===== src/rtl/bp_pkg.sv =====
// Shared types and helpers for the branch target predictor: mode encoding,
// checkpoint record and counter reset value.
package bp_pkg;

    // Checkpoint fields are sized for the largest supported configuration.
    localparam int unsigned MAX_WORD = 64;
    localparam int unsigned MAX_IDX  = 8;
    localparam int unsigned MAX_HIST = 8;

    typedef enum logic {
        BIMODAL = 1'b0,
        GSHARE  = 1'b1
    } bp_mode_e;

    typedef struct packed {
        logic [MAX_WORD-1:0] pc_next;
        logic                taken;
        logic [MAX_IDX-1:0]  idx;
        logic [MAX_HIST-1:0] ghr;
    } checkpoint_t;

    // Weakly not-taken value for a counter of the given width.
    function automatic int unsigned cnt_init(int unsigned bits);
        return (1 << (bits - 1)) - 1;
    endfunction

    function automatic bp_mode_e mode_of(int unsigned hist_bits);
        return (hist_bits == 0) ? BIMODAL : GSHARE;
    endfunction

endpackage


===== src/rtl/branch_target_predictor_sat_counter.sv =====
// Saturating up/down counter with enable and asynchronous reset to INIT.
module sat_counter
    import bp_pkg::*;
#(
    parameter int unsigned WIDTH = 2,
    parameter int unsigned INIT  = 0
) (
    input  logic             clk,
    input  logic             reset,
    input  logic             enable,
    input  logic             inc,
    input  logic             dec,
    output logic [WIDTH-1:0] count
);

    logic [WIDTH-1:0] count_q, count_d;

    always_comb begin
        count_d = count_q;
        if (enable && inc && !dec && (count_q != {WIDTH{1'b1}})) begin
            count_d = count_q + WIDTH'(1);
        end else if (enable && dec && !inc && (count_q != '0)) begin
            count_d = count_q - WIDTH'(1);
        end
    end

    always_ff @(posedge clk or posedge reset) begin
        if (reset) begin
            count_q <= WIDTH'(INIT);
        end else begin
            count_q <= count_d;
        end
    end

    assign count = count_q;

endmodule


===== src/rtl/branch_target_predictor.sv =====
// Direct-mapped BTB plus bimodal/gshare pattern history table with a single
// checkpoint for the in-flight branch and speculative global history.
module branch_target_predictor
    import bp_pkg::*;
#(
    parameter int unsigned WORD_SIZE = 16,
    parameter int unsigned ENTRIES   = 16,
    parameter int unsigned CNT_BITS  = 2,
    parameter int unsigned HIST_BITS = 4
) (
    input  logic                 clk,
    input  logic                 reset,
    input  logic [WORD_SIZE-1:0] lk_pc,
    input  logic                 lk_is_branch,
    input  logic                 lk_fire,
    output logic                 lk_taken,
    output logic                 lk_hit,
    output logic [WORD_SIZE-1:0] lk_next_pc,
    input  logic                 up_valid,
    input  logic [WORD_SIZE-1:0] up_pc,
    input  logic                 up_taken,
    input  logic [WORD_SIZE-1:0] up_target,
    output logic                 up_mispredict,
    output logic [WORD_SIZE-1:0] up_fix_pc,
    output logic [15:0]          stat_branches,
    output logic [15:0]          stat_mispred
);

    localparam int unsigned IDX   = $clog2(ENTRIES);
    localparam int unsigned TAG_W = WORD_SIZE - IDX;
    localparam int unsigned GW    = (HIST_BITS > 0) ? HIST_BITS : 1;
    localparam bp_mode_e    MODE  = mode_of(HIST_BITS);

    logic                 btb_valid_q [ENTRIES];
    logic [TAG_W-1:0]     btb_tag_q   [ENTRIES];
    logic [WORD_SIZE-1:0] btb_tgt_q   [ENTRIES];
    logic [CNT_BITS-1:0]  pht         [ENTRIES];

    logic [GW-1:0]        ghr_q, ghr_d;
    checkpoint_t          cp_q, cp_d, cp_chk;

    logic [IDX-1:0]       lk_bidx, lk_idx, ghr_ext, cp_idx, up_bidx;
    logic [WORD_SIZE-1:0] lk_pc_inc, cp_pc_next;
    logic [GW-1:0]        cp_ghr;
    logic                 lk_push, pht_we;

    // Lookup
    assign lk_bidx   = lk_pc[IDX-1:0];
    assign ghr_ext   = (MODE == GSHARE) ? IDX'(ghr_q) : '0;
    assign lk_idx    = lk_bidx ^ ghr_ext;
    assign lk_pc_inc = lk_pc + WORD_SIZE'(1);

    assign lk_hit     = !reset && btb_valid_q[lk_bidx] &&
                        (btb_tag_q[lk_bidx] == lk_pc[WORD_SIZE-1:IDX]);
    assign lk_taken   = lk_is_branch && lk_hit && pht[lk_idx][CNT_BITS-1];
    assign lk_next_pc = lk_taken ? btb_tgt_q[lk_bidx] : lk_pc_inc;
    assign lk_push    = !reset && lk_fire && lk_is_branch;

    // Resolution against the checkpointed prediction
    assign cp_pc_next    = cp_q.pc_next[WORD_SIZE-1:0];
    assign cp_idx        = cp_q.idx[IDX-1:0];
    assign cp_ghr        = cp_q.ghr[GW-1:0];
    assign up_bidx       = up_pc[IDX-1:0];
    assign up_mispredict = !reset && up_valid && (up_taken != cp_q.taken);
    assign up_fix_pc     = up_taken ? up_target : cp_pc_next;
    assign pht_we        = !reset && up_valid;

    always_comb begin
        cp_d = cp_q;
        if (lk_push) begin
            cp_d         = '0;
            cp_d.pc_next = MAX_WORD'(lk_pc_inc);
            cp_d.taken   = lk_taken;
            cp_d.idx     = MAX_IDX'(lk_idx);
            cp_d.ghr     = MAX_HIST'(ghr_q);
        end
    end

    // History repair wins over the wrong-path speculative shift.
    always_comb begin
        ghr_d = ghr_q;
        if (MODE == GSHARE) begin
            if (up_mispredict) begin
                ghr_d = (cp_ghr << 1) | GW'(up_taken);
            end else if (lk_push) begin
                ghr_d = (ghr_q << 1) | GW'(lk_taken);
            end
        end
    end

    // Checkpoint bits above the configured widths stay zero.
    always_comb begin
        cp_chk         = '0;
        cp_chk.pc_next = MAX_WORD'(cp_pc_next);
        cp_chk.taken   = cp_q.taken;
        cp_chk.idx     = MAX_IDX'(cp_idx);
        cp_chk.ghr     = MAX_HIST'(cp_ghr);
        assert (cp_q == cp_chk);
    end

    always_ff @(posedge clk or posedge reset) begin
        if (reset) begin
            ghr_q <= '0;
            cp_q  <= '0;
        end else begin
            ghr_q <= ghr_d;
            cp_q  <= cp_d;
        end
    end

    always_ff @(posedge clk or posedge reset) begin
        if (reset) begin
            for (int i = 0; i < ENTRIES; i++) begin
                btb_valid_q[i] <= 1'b0;
                btb_tag_q[i]   <= '0;
                btb_tgt_q[i]   <= '0;
            end
        end else if (up_valid && up_taken) begin
            btb_valid_q[up_bidx] <= 1'b1;
            btb_tag_q[up_bidx]   <= up_pc[WORD_SIZE-1:IDX];
            btb_tgt_q[up_bidx]   <= up_target;
        end
    end

    for (genvar i = 0; i < ENTRIES; i++) begin : g_pht
        sat_counter #(
            .WIDTH(CNT_BITS),
            .INIT (cnt_init(CNT_BITS))
        ) u_cnt (
            .clk   (clk),
            .reset (reset),
            .enable(pht_we && (cp_idx == IDX'(i))),
            .inc   (up_taken),
            .dec   (!up_taken),
            .count (pht[i])
        );
    end

    sat_counter #(
        .WIDTH(16),
        .INIT (0)
    ) u_stat_branches (
        .clk   (clk),
        .reset (reset),
        .enable(pht_we),
        .inc   (1'b1),
        .dec   (1'b0),
        .count (stat_branches)
    );

    sat_counter #(
        .WIDTH(16),
        .INIT (0)
    ) u_stat_mispred (
        .clk   (clk),
        .reset (reset),
        .enable(up_mispredict),
        .inc   (1'b1),
        .dec   (1'b0),
        .count (stat_mispred)
    );

endmodule


===== config.mk =====
export PLATFORM = asap7
export DESIGN_NAME = branch_target_predictor
export DESIGN_NICKNAME = d
export VERILOG_FILES = /design/src/rtl/bp_pkg.sv /design/src/rtl/branch_target_predictor_sat_counter.sv /design/src/rtl/branch_target_predictor.sv
export SDC_FILE = /design/constraint.sdc
export NUM_CORES = 1
export LEC_CHECK = 0
export ABC_CLOCK_PERIOD_IN_PS = 1280
export BUFFER_PORTS_ARGS = -buffer_cell BUFx2_ASAP7_75t_R
export CAP_MARGIN = 30
export CELL_PAD_IN_SITES_DETAIL_PLACEMENT = 0
export CELL_PAD_IN_SITES_GLOBAL_PLACEMENT = 1
export CORE_MARGIN = 1
export CORE_UTILIZATION = 47
export CORNER = BC
export CTS_BUF_LIST = BUFx4_ASAP7_75t_R
export CTS_CLUSTER_SIZE = 8
export DETAILED_ROUTE_END_ITERATION = 7
export PLACE_DENSITY = 0.86
export SYNTH_ARGS = -nofsm -noshare
export SYNTH_HDL_FRONTEND = slang
export SYNTH_SLANG_ARGS = --single-unit

===== constraint.sdc =====
# times in ps, capacitances in fF
create_clock -name clk -period 1280 [get_ports clk]
set_input_delay 256 -clock clk [delete_from_list [all_inputs] [get_ports clk]]
set_output_delay 256 -clock clk [all_outputs]
set_load 5 [all_outputs]

==> impl_metrics.ini, run 1 <==
[status]
status = complete, no violations

[clock_tree]
htree_num_levels = 3
root_buffer = BUFx4
clockBufferDepth = 3
clk_pin_slew_ps = 14
cts_setup_buffers = 0
numCtsBuffers = 95
cts_resized = 0
cts.sinks = 556
tritoncts = done
clk_latency_ps = 86
cts-hold-fix-buffers = 0

[timing]
clock-skew-final_ps = 7.338
fmax_mhz = 947.1
slew_headroom = 0.1633
fin_crit_sh = 0.8249
setup_violations = 0
finalHoldViolCount = 0
rsz0062_at_grt = no
setup_tns_ps = 0
drv_slew = 0
worstMarginPinSlew_ps = 267.7
final.min_clock_period_ps = 1056

[place]
gp_congestion = 0.5798
port_buffers = 120
dp.cells = 3783
dp_hpwl_um = 6537

[synth]
ys_seq_area_frac = 0.4805
synth_comb_area_leader = compound AO/OA/AOI/OAI gates
ys_seq_elements = 556
synth-xor-area-share = 0.01718
async_flop_share = 1.000
synth_compound_area_frac = 0.2557
synthesis.area_um2 = 438.7
synth.distinct_cells = 41
synthSimpleGateAreaFrac = 0.1792
synth_flop_cell = DFFASRHQNx1
netlist_instances = 3030
synth_fa_ha_area_frac = 0.004487
syn_avg_cell_area_um2 = 0.1448
ys.warnings.count = 1

[worst_setup_path]
endpoint_kind = output port
worstPathMaxFanout = 123
rr_worst_depth = 10
crit_chain = BUFx8 -> BUFx16f -> BUFx6f -> OA211x2 -> OA33x2 -> AOI21x1 -> OAI22x1 -> OR5x1 -> OR5x1 -> BUFx3 -> NAND2x1 -> OA21x2 -> BUFx2
path_depth = 13
criticalPathCategory = primary input to output port
max_stage_delay_ps = 75
cp.arrival_ps = 800
cp_top_family = buffers and inverters
crit_required_ps = 1024
critPathLaunchType = primary input
slowest_stage = BUFx6f
crit_buf_inv = 5
crit_path_start = lk_pc[0]
r2r-start = btb_tag_q[50]
crit_top_cell = OR5x1

[power]
p_per_area_mw_per_mm2 = 3959
ir_drop_mv = 1.374
static-leakage-power_nw = 251.9

[final_layout]
areaGrowthSynthToFinish_pct = 10.10
final_common_cell = NAND2x1
most-common-layout-cells = 610 x NAND2x1, 556 x DFFASRHQNx1, 556 x TIEHIx1
fillers = 4814
final_cells = 3936
nets = 3657
drive_above_1_share = 0.3445
n_antenna_cell = 0

[hold_path]
hp-class = register to register
hp-start = btb_valid_q[13]
hold_depth = 1

[global_route]
grt_pass1_vias = 26692
gr-total-overflow = 0
grt_pass1_wl_um = 15780
track_usage = 0.1174
grt_max_degree = 165

[detailed_routing]
m3_length_um = 5016
m4_length_um = 1431
dr.pass1.iters = 4
ant_nets = 0
drt_iter0_markers = 740
drc = 0
viasPerCell = 7.896
wl_per_cell_um = 2.679
wl_m2_um = 3811
num_vias = 31078
routed_wl_um = 10540

[floorplan]
die_y_um = 32.55
io_pins = 121
rows = 112
start_util = 0.4755
dieArea_mm2 = 0.001060
chipWidth_um = 32.55
coreArea_um2 = 922.6

[flow_run]
cap_violations = 0
==> per-layer routing <==
layer | global-route usage | share of wire | up-vias
M2 | 0.2929 | 0.36 | 17690
M7 | 0 | 0 | -
M3 | 0.2298 | 0.48 | 2412
M1 | - | - | 10742
M4 | 0.03257 | 0.14 | 232
M6 | 0 | 0 | 0
M5 | 0.02266 | 0.027 | 2
==> per-stage QoR <==
| stage | area (um^2) | setup slack, ps | hold WS [ps] | util | power [mW] |
|---|---|---|---|---|---|
| finish | 483.0 | 224.2 | 37.75 | 0.5235 | 1.912 |
| global route | 483.0 | 235.8 | 38.39 | 0.5235 | 1.967 |
| CTS | 481.8 | 299.8 | 37.78 | 0.5222 | 1.908 |
| detailed placement | 467.6 | 300.3 | 37.00 | 0.5068 | 1.440 |
| global placement | 465.4 | 274.2 | 37.37 | 0.5044 | 1.435 |
| floorplan | 463.0 | 164.3 | 36.03 | - | 1.382 |
==> flip-flops by register name, summed over array words and instances (netlist names) <==
| name | flops |
|---|---|
| btb_tgt_q | 256 |
| btb_tag_q | 192 |
| g_pht.u_cnt.count | 32 |
| cp_chk | 24 |
| btb_valid_q | 16 |
| u_stat_branches.count | 16 |
| u_stat_mispred.count | 16 |
| ghr_ext | 4 |
==> area by class of cell <==
type	count	area, um^2	share of cell area
sequential	556	210.8	0.4364
multi-input combinational	2018	200.8	0.4156
tie	556	24.32	0.05035
timing repair buffer	161	15.13	0.03133
clock buffer	125	12.76	0.02641
inverter	215	9.608	0.01989
tap	281	8.194	0.01697
clock inverter	24	1.458	0.003019
==> cell usage after synthesis (all sizes together), types with 10 or more instances <==
cell	count	area, um^2
MAJ	15	1.968
OA33	13	1.895
BUF	240	18.11
DFFASRHQN	556	210.8
OA21	541	55.21
OR5	10	1.166
XNOR2	44	7.057
AND3	16	1.400
OR3	57	4.986
AND2	133	11.69
INV	215	9.462
AO21	208	18.20
OA211	163	19.01
AOI21	28	3.266
NAND2	616	53.89
OR4	13	1.341
OAI21	93	10.85
NOR2	14	1.225
OR2	13	1.137
==> logic make-up after synthesis <==
kind of cell | Yosys count
compound gates | 1070
xor+xnor | 47
fa+ha+maj | 15
buf+inv | 455
flops | 556
other cells | 1
simple gates | 886
==> worst register-to-register path, stage by stage, from the launching register on <==
cell and delay [ps]:
DFFASRHQNx1 48, NAND2x1 8, OA211x2 34, OA33x2 31, NAND2x1 14, XNOR2x2 28, OR5x1 37, OR5x1 28
BUFx3 21, OAI21x1 46, OA21x2 18
==> power breakdown <==
part           switching (mW)  internal [mW]
registers               0.104          0.780
clock network           0.242          0.236
logic                   0.247          0.303
==> worst paths after layout <==
path | endpoint | slack [ps]
worst max-delay path | lk_next_pc[1] | 224
worst min-delay path | btb_valid_q[13] | 38
worst max register to register | ghr_ext[0] | 950
worst min register to register | btb_valid_q[13] | 38
max in group asynchronous | btb_tgt_q[40] | 850
min in group asynchronous | btb_tag_q[38] | 184
Power figures use the tool's default switching activity.
==> run 2: changes to the inputs <==
ABC_AREA = 1   (was not set)
ABC_CLOCK_PERIOD_IN_PS = 950   (was 1280)
PLACE_DENSITY = 0.87   (was 0.86)
clock period = 950 ps   (was 1280 ps; I/O delays follow)
==> impl_metrics.ini, run 2 <==
[global_route]
track_usage = 0.1166
grt_pass1_vias = 28506
grt_max_degree = 128
grt_pass1_wl_um = 16370
gr-total-overflow = 0

[worst_setup_path]
crit_required_ps = 760
criticalPathCategory = primary input to output port
endpoint_kind = output port
worstPathMaxFanout = 40
cp.arrival_ps = 634
critPathLaunchType = primary input
rr_worst_depth = 9

[synth]
synthesis.area_um2 = 466.2
synth.distinct_cells = 43
synthMostInstantiatedCell = DFFASRHQNx1
async_flop_share = 1.000
syn_avg_cell_area_um2 = 0.1361
synth.largest_area_cell = DFFASRHQNx1
synth_common_cells = 556 x DFFASRHQNx1, 460 x NOR2x1, 446 x AO21x1
netlist_instances = 3424
synth.top_cell.area_share = 0.4521
ys_seq_area_frac = 0.4521
synth_flop_cell = DFFASRHQNx1
ys_seq_elements = 556
ys.warnings.count = 1
ys_top_cells_by_area = DFFASRHQNx1 45%, NOR2x1 8.6%, AO21x1 8.4%, NAND2x1 8.1%, OA21x2 5.8%

[timing]
fin_ws_ps = 126.3
clock-skew-final_ps = 7.336
whs_ps = 37.12
drv_slew = 0
final.min_clock_period_ps = 823.7
rsz0062_at_grt = no
finalHoldViolCount = 0
fin_crit_sh = 0.8671
fmax_mhz = 1214
setup_violations = 0
worstMarginPinSlew_ps = 224.5
slew_headroom = 0.2984
setup_tns_ps = 0

[detailed_routing]
wl_per_cell_um = 2.501
dr.pass1.iters = 4
routed_wl_um = 10910
ant_nets = 0
num_vias = 32662
drt_iter0_markers = 773
drc = 0
viasPerCell = 7.490

[clock_tree]
clk_pin_slew_ps = 14
htree_num_levels = 3
cts.sinks = 556
root_buffer = BUFx4
numCtsBuffers = 94
cts-hold-fix-buffers = 0
clockBufferDepth = 3
tritoncts = done
cts_setup_buffers = 0
cts_resized = 0
clk_latency_ps = 84

[final_layout]
final_util = 0.5186
nets = 4051
largest_register_ffs = 256
drive_above_1_share = 0.1840
final_cells = 4361
seq_area_um2 = 210.8
fin_area_um2 = 510.5
largest-register = btb_tgt_q
areaGrowthSynthToFinish_pct = 9.505
multiInputGateArea_um2 = 215.0
most-common-layout-cells = 556 x DFFASRHQNx1, 556 x TIEHIx1, 459 x NOR2x1
n_antenna_cell = 0
fillers = 5139

[place]
dp.cells = 4188
dp_slack_ps = 147.3
placed_area_um2 = 493.5
port_buffers = 120
gp_congestion = 0.5711
dp_hpwl_um = 6827

[hold_path]
hold_depth = 1
hp-class = register to register

[floorplan]
chipWidth_um = 33.49
start_util = 0.4736
coreArea_um2 = 984.3
io_pins = 121
dieArea_mm2 = 0.001122
die_y_um = 33.49
rows = 116

[power]
p_per_area_mw_per_mm2 = 4942
ir_drop_mv = 2.093
power_mw = 2.523
static-leakage-power_nw = 240.6

[status]
status = complete, no violations

[flow_run]
cap_violations = 0
## run 2: power breakdown
group	internal, mW	total, mW	switching, mW	leakage (nW)
logic	0.334	0.731	0.397	164
registers	0.992	1.11	0.122	65.1
clock network	0.337	0.679	0.341	11.3
total	1.66	2.52	0.860	241
## run 2: kinds of logic (layout without fill, tap and decap cells)
| group | after synthesis | count (layout) | share of synthesized area |
|---|---|---|---|
| simple gates | 1007 | 1007 | 0.1967 |
| xor+xnor | 39 | 39 | 0.01342 |
| flops | 556 | 556 | 0.4521 |
| fa+ha+maj | 1 | 1 | 0.0002815 |
| other cells | 1 | 556 | 0.00009383 |
| compound gates | 1127 | 1127 | 0.2495 |
| buf+inv | 693 | 784 | 0.08795 |
## run 2: area by class of cell
type                            count  area share
Clock buffer                      131     0.02619
Clock inverter                     38    0.004513
Inverter                          446     0.03896
Multi-Input combinational cell   2174      0.4211
Sequential cell                   556      0.4129
Tap cell                          291     0.01662
Tie cell                          556     0.04764
Timing Repair Buffer              169     0.03205
## run 2: critical path, stage by stage
cell,delay (ps)
BUFx3,29
INVx3,74
NOR2x2,58
AO21x1,34
OAI21x1,12
NOR2x1,16
OAI21x1,17
INVx2,9
NOR2x2,9
NOR2x1,10
NAND2x1,14
NOR2x2,26
NAND2x2,25
INVx3,21
OAI21x1,14
BUFx2,21
## run 2: routing by layer
layer | global-route usage | vias to the layer above | wire length (um)
M1 | - | 11631 | -
M6 | 0 | 0 | 0
M4 | 0.02898 | 216 | 1517
M7 | 0 | - | 0
M2 | 0.2821 | 18403 | 3736
M3 | 0.2409 | 2410 | 5426
M5 | 0.01905 | 2 | 225
## run 2: path summary, 6_finish.rpt
kind / startpoint / to / slack [ps]
worst max-delay path: lk_pc[1] / lk_next_pc[10] / 126
worst min-delay path: btb_valid_q[7] / btb_valid_q[7] / 37
worst max register to register: u_stat_mispred.count[1] / u_stat_mispred.count[8] / 657
worst min register to register: btb_valid_q[7] / btb_valid_q[7] / 37
max in group asynchronous: reset / btb_tgt_q[21] / 635
min in group asynchronous: reset / g_pht[9].u_cnt.count[1] / 120
==> run 3: changes to the inputs <==
ABC_CLOCK_PERIOD_IN_PS = 892   (was 950)
CORE_ASPECT_RATIO = 1.25   (was not set)
CORE_UTILIZATION = 50   (was 47)
PLACE_DENSITY = 0.88   (was 0.87)
clock period = 892 ps   (was 950 ps; I/O delays follow)
==> impl_metrics.ini, run 3 (synthesis gave the netlist of run 2 again) <==
[status]
status = complete, no violations

[timing]
final.min_clock_period_ps = 806.7
rsz0062_at_grt = no
fmax_mhz = 1240
worstMarginPinSlew_ps = 299.4
setup_tns_ps = 0
setup_violations = 0
clock-skew-final_ps = 6.118
finalHoldViolCount = 0
slew_headroom = 0.06446
fin_crit_sh = 0.9043
fin_ws_ps = 85.34
drv_slew = 0

[global_route]
top_usage_layer = M2
grt_pass1_wl_um = 16270
grt.m4_usage = 0.02878
use_m3 = 0.2465
grt_max_degree = 117
grt_pass1_vias = 28398
gr-total-overflow = 0
track_usage = 0.1215
grtUsagem2 = 0.2946

[worst_setup_path]
crit_required_ps = 714
crit_chain = BUFx5 -> INVx6 -> NAND2x2 -> NOR2x1 -> NOR2x1 -> OAI21x1 -> INVx1 -> NOR2x1 -> OAI21x1 -> INVx2 -> NOR2x2 -> NOR2x1 -> NAND2x1 -> NOR2x2 -> NAND2x2 -> INVx3 -> OAI21x1 -> BUFx2
crit_buf_inv = 6
crit_top_cell = NOR2x1
criticalPathCategory = primary input to output port
endpoint_kind = output port
rr_worst_depth = 9
ff2ff_setup_slack_ps = 595
cp_top_family = simple AND/OR/NAND/NOR gates
worstPathMaxFanout = 57
slowest_stage = NAND2x2
critPathLaunchType = primary input
cp.arrival_ps = 628
path_depth = 18
max_stage_delay_ps = 69

[floorplan]
chipWidth_um = 29.31
coreArea_um2 = 927.7
start_util = 0.5025
die_y_um = 36.14
rows = 126
io_pins = 121
dieArea_mm2 = 0.001059

[flow_run]
cap_violations = 0

[clock_tree]
numCtsBuffers = 93
clk_latency_ps = 84
htree_num_levels = 3
clockBufferDepth = 3
cts_setup_buffers = 0
cts_resized = 0
cts.sinks = 556
tritoncts = done
root_buffer = BUFx4
cts-hold-fix-buffers = 0
clk_pin_slew_ps = 13

[power]
combPwrFrac = 0.293
power_switching_mw = 0.8835
static-leakage-power_nw = 235.9
p_int_mw = 1.755
p_sw_frac = 0.3348
power.share.sequential = 0.449
p_per_area_mw_per_mm2 = 5198
clockPowerShare = 0.257
ir_drop_mv = 3.415

[detailed_routing]
routed_wl_um = 10780
drc = 0
viasPerCell = 7.445
num_vias = 32416
wl_per_cell_um = 2.476
ant_nets = 0
drt_iter0_markers = 788
dr.pass1.iters = 4

[place]
dp_hpwl_um = 6854
port_buffers = 120
gp_congestion = 0.5962
dp.cells = 4215
dp_slack_ps = 111.5

[final_layout]
most-common-layout-cells = 556 x DFFASRHQNx1, 556 x TIEHIx1, 459 x NOR2x1
nets = 4050
largest_register_ffs = 256
final_cells = 4354
n_antenna_cell = 0
areaGrowthSynthToFinish_pct = 8.905
drive_above_1_share = 0.1776
largest-register = btb_tgt_q

[hold_path]
hold_depth = 1
hp-class = register to register
run 3: cell count changes in the layout (fill, tap and decap cells not counted):
cell,delta
INVx2,-30
BUFx4,-1
BUFx3,+6
BUFx6f,+1
INVx5,-1
BUFx16f,-7
run 3: path summary, 6_finish.rpt:
kind                                    startpoint                  endpoint
setup reg to reg           u_stat_mispred.count[1]  u_stat_mispred.count[10]
hold / removal                      btb_valid_q[7]            btb_valid_q[7]
max in group asynchronous                    reset   g_pht[0].u_cnt.count[0]
hold reg to reg                     btb_valid_q[7]            btb_valid_q[7]
min in group asynchronous                    reset            btb_tgt_q[142]
setup / recovery                          lk_pc[0]             lk_next_pc[8]
run 3: per-layer routing:
metal,part of all wire,vias up,routed length (um)
M7,0.0010,-,11
M4,0.13,186,1425
M2,0.35,18424,3757
M5,0.026,4,277
M3,0.49,2202,5309
M1,-,11598,-
M6,0.000093,2,1
run 3: stage by stage:
stage	utilization	hold WS, ps	total power, mW	area [um^2]
after global placement	0.5307	36.68	1.962	492.4
after floorplan	-	35.45	1.884	490.5
after CTS	0.5465	36.90	2.638	507.0
after detailed placement	0.5317	36.68	1.970	493.3
final	0.5472	37.30	2.639	507.7
after global routing	0.5472	37.59	2.721	507.7
run 3: final cells by class:
class,instances,area (um^2)
timing repair buffer,169,14.78
sequential,556,210.8
multi-input combinational,2174,215.0
fill,5097,420.1
inverter,446,19.89
clock inverter,7,0.4520
tap,316,9.215
clock buffer,130,13.27
tie,556,24.32
run 3: power by group through the flow:
stage | logic [mW] | clock network [mW] | registers (mW)
5_1_grt | 0.810 | 0.715 | 1.20
6_report | 0.774 | 0.679 | 1.19
3_3_place_gp | 0.760 | 0 | 1.20
4_1_cts | 0.770 | 0.682 | 1.19
2_1_floorplan | 0.687 | 0 | 1.20
3_5_place_dp | 0.767 | 0 | 1.20
run 3: worst reg2reg max path: stages (launching register included):
cell and delay [ps]:
DFFASRHQNx1 50, NOR2x1 18, AND3x1 25, AND3x1 31, NAND2x1 14, NOR3x1 13, AND3x1 26, NOR2x1 40
NAND2x1 35, XOR2x2 30
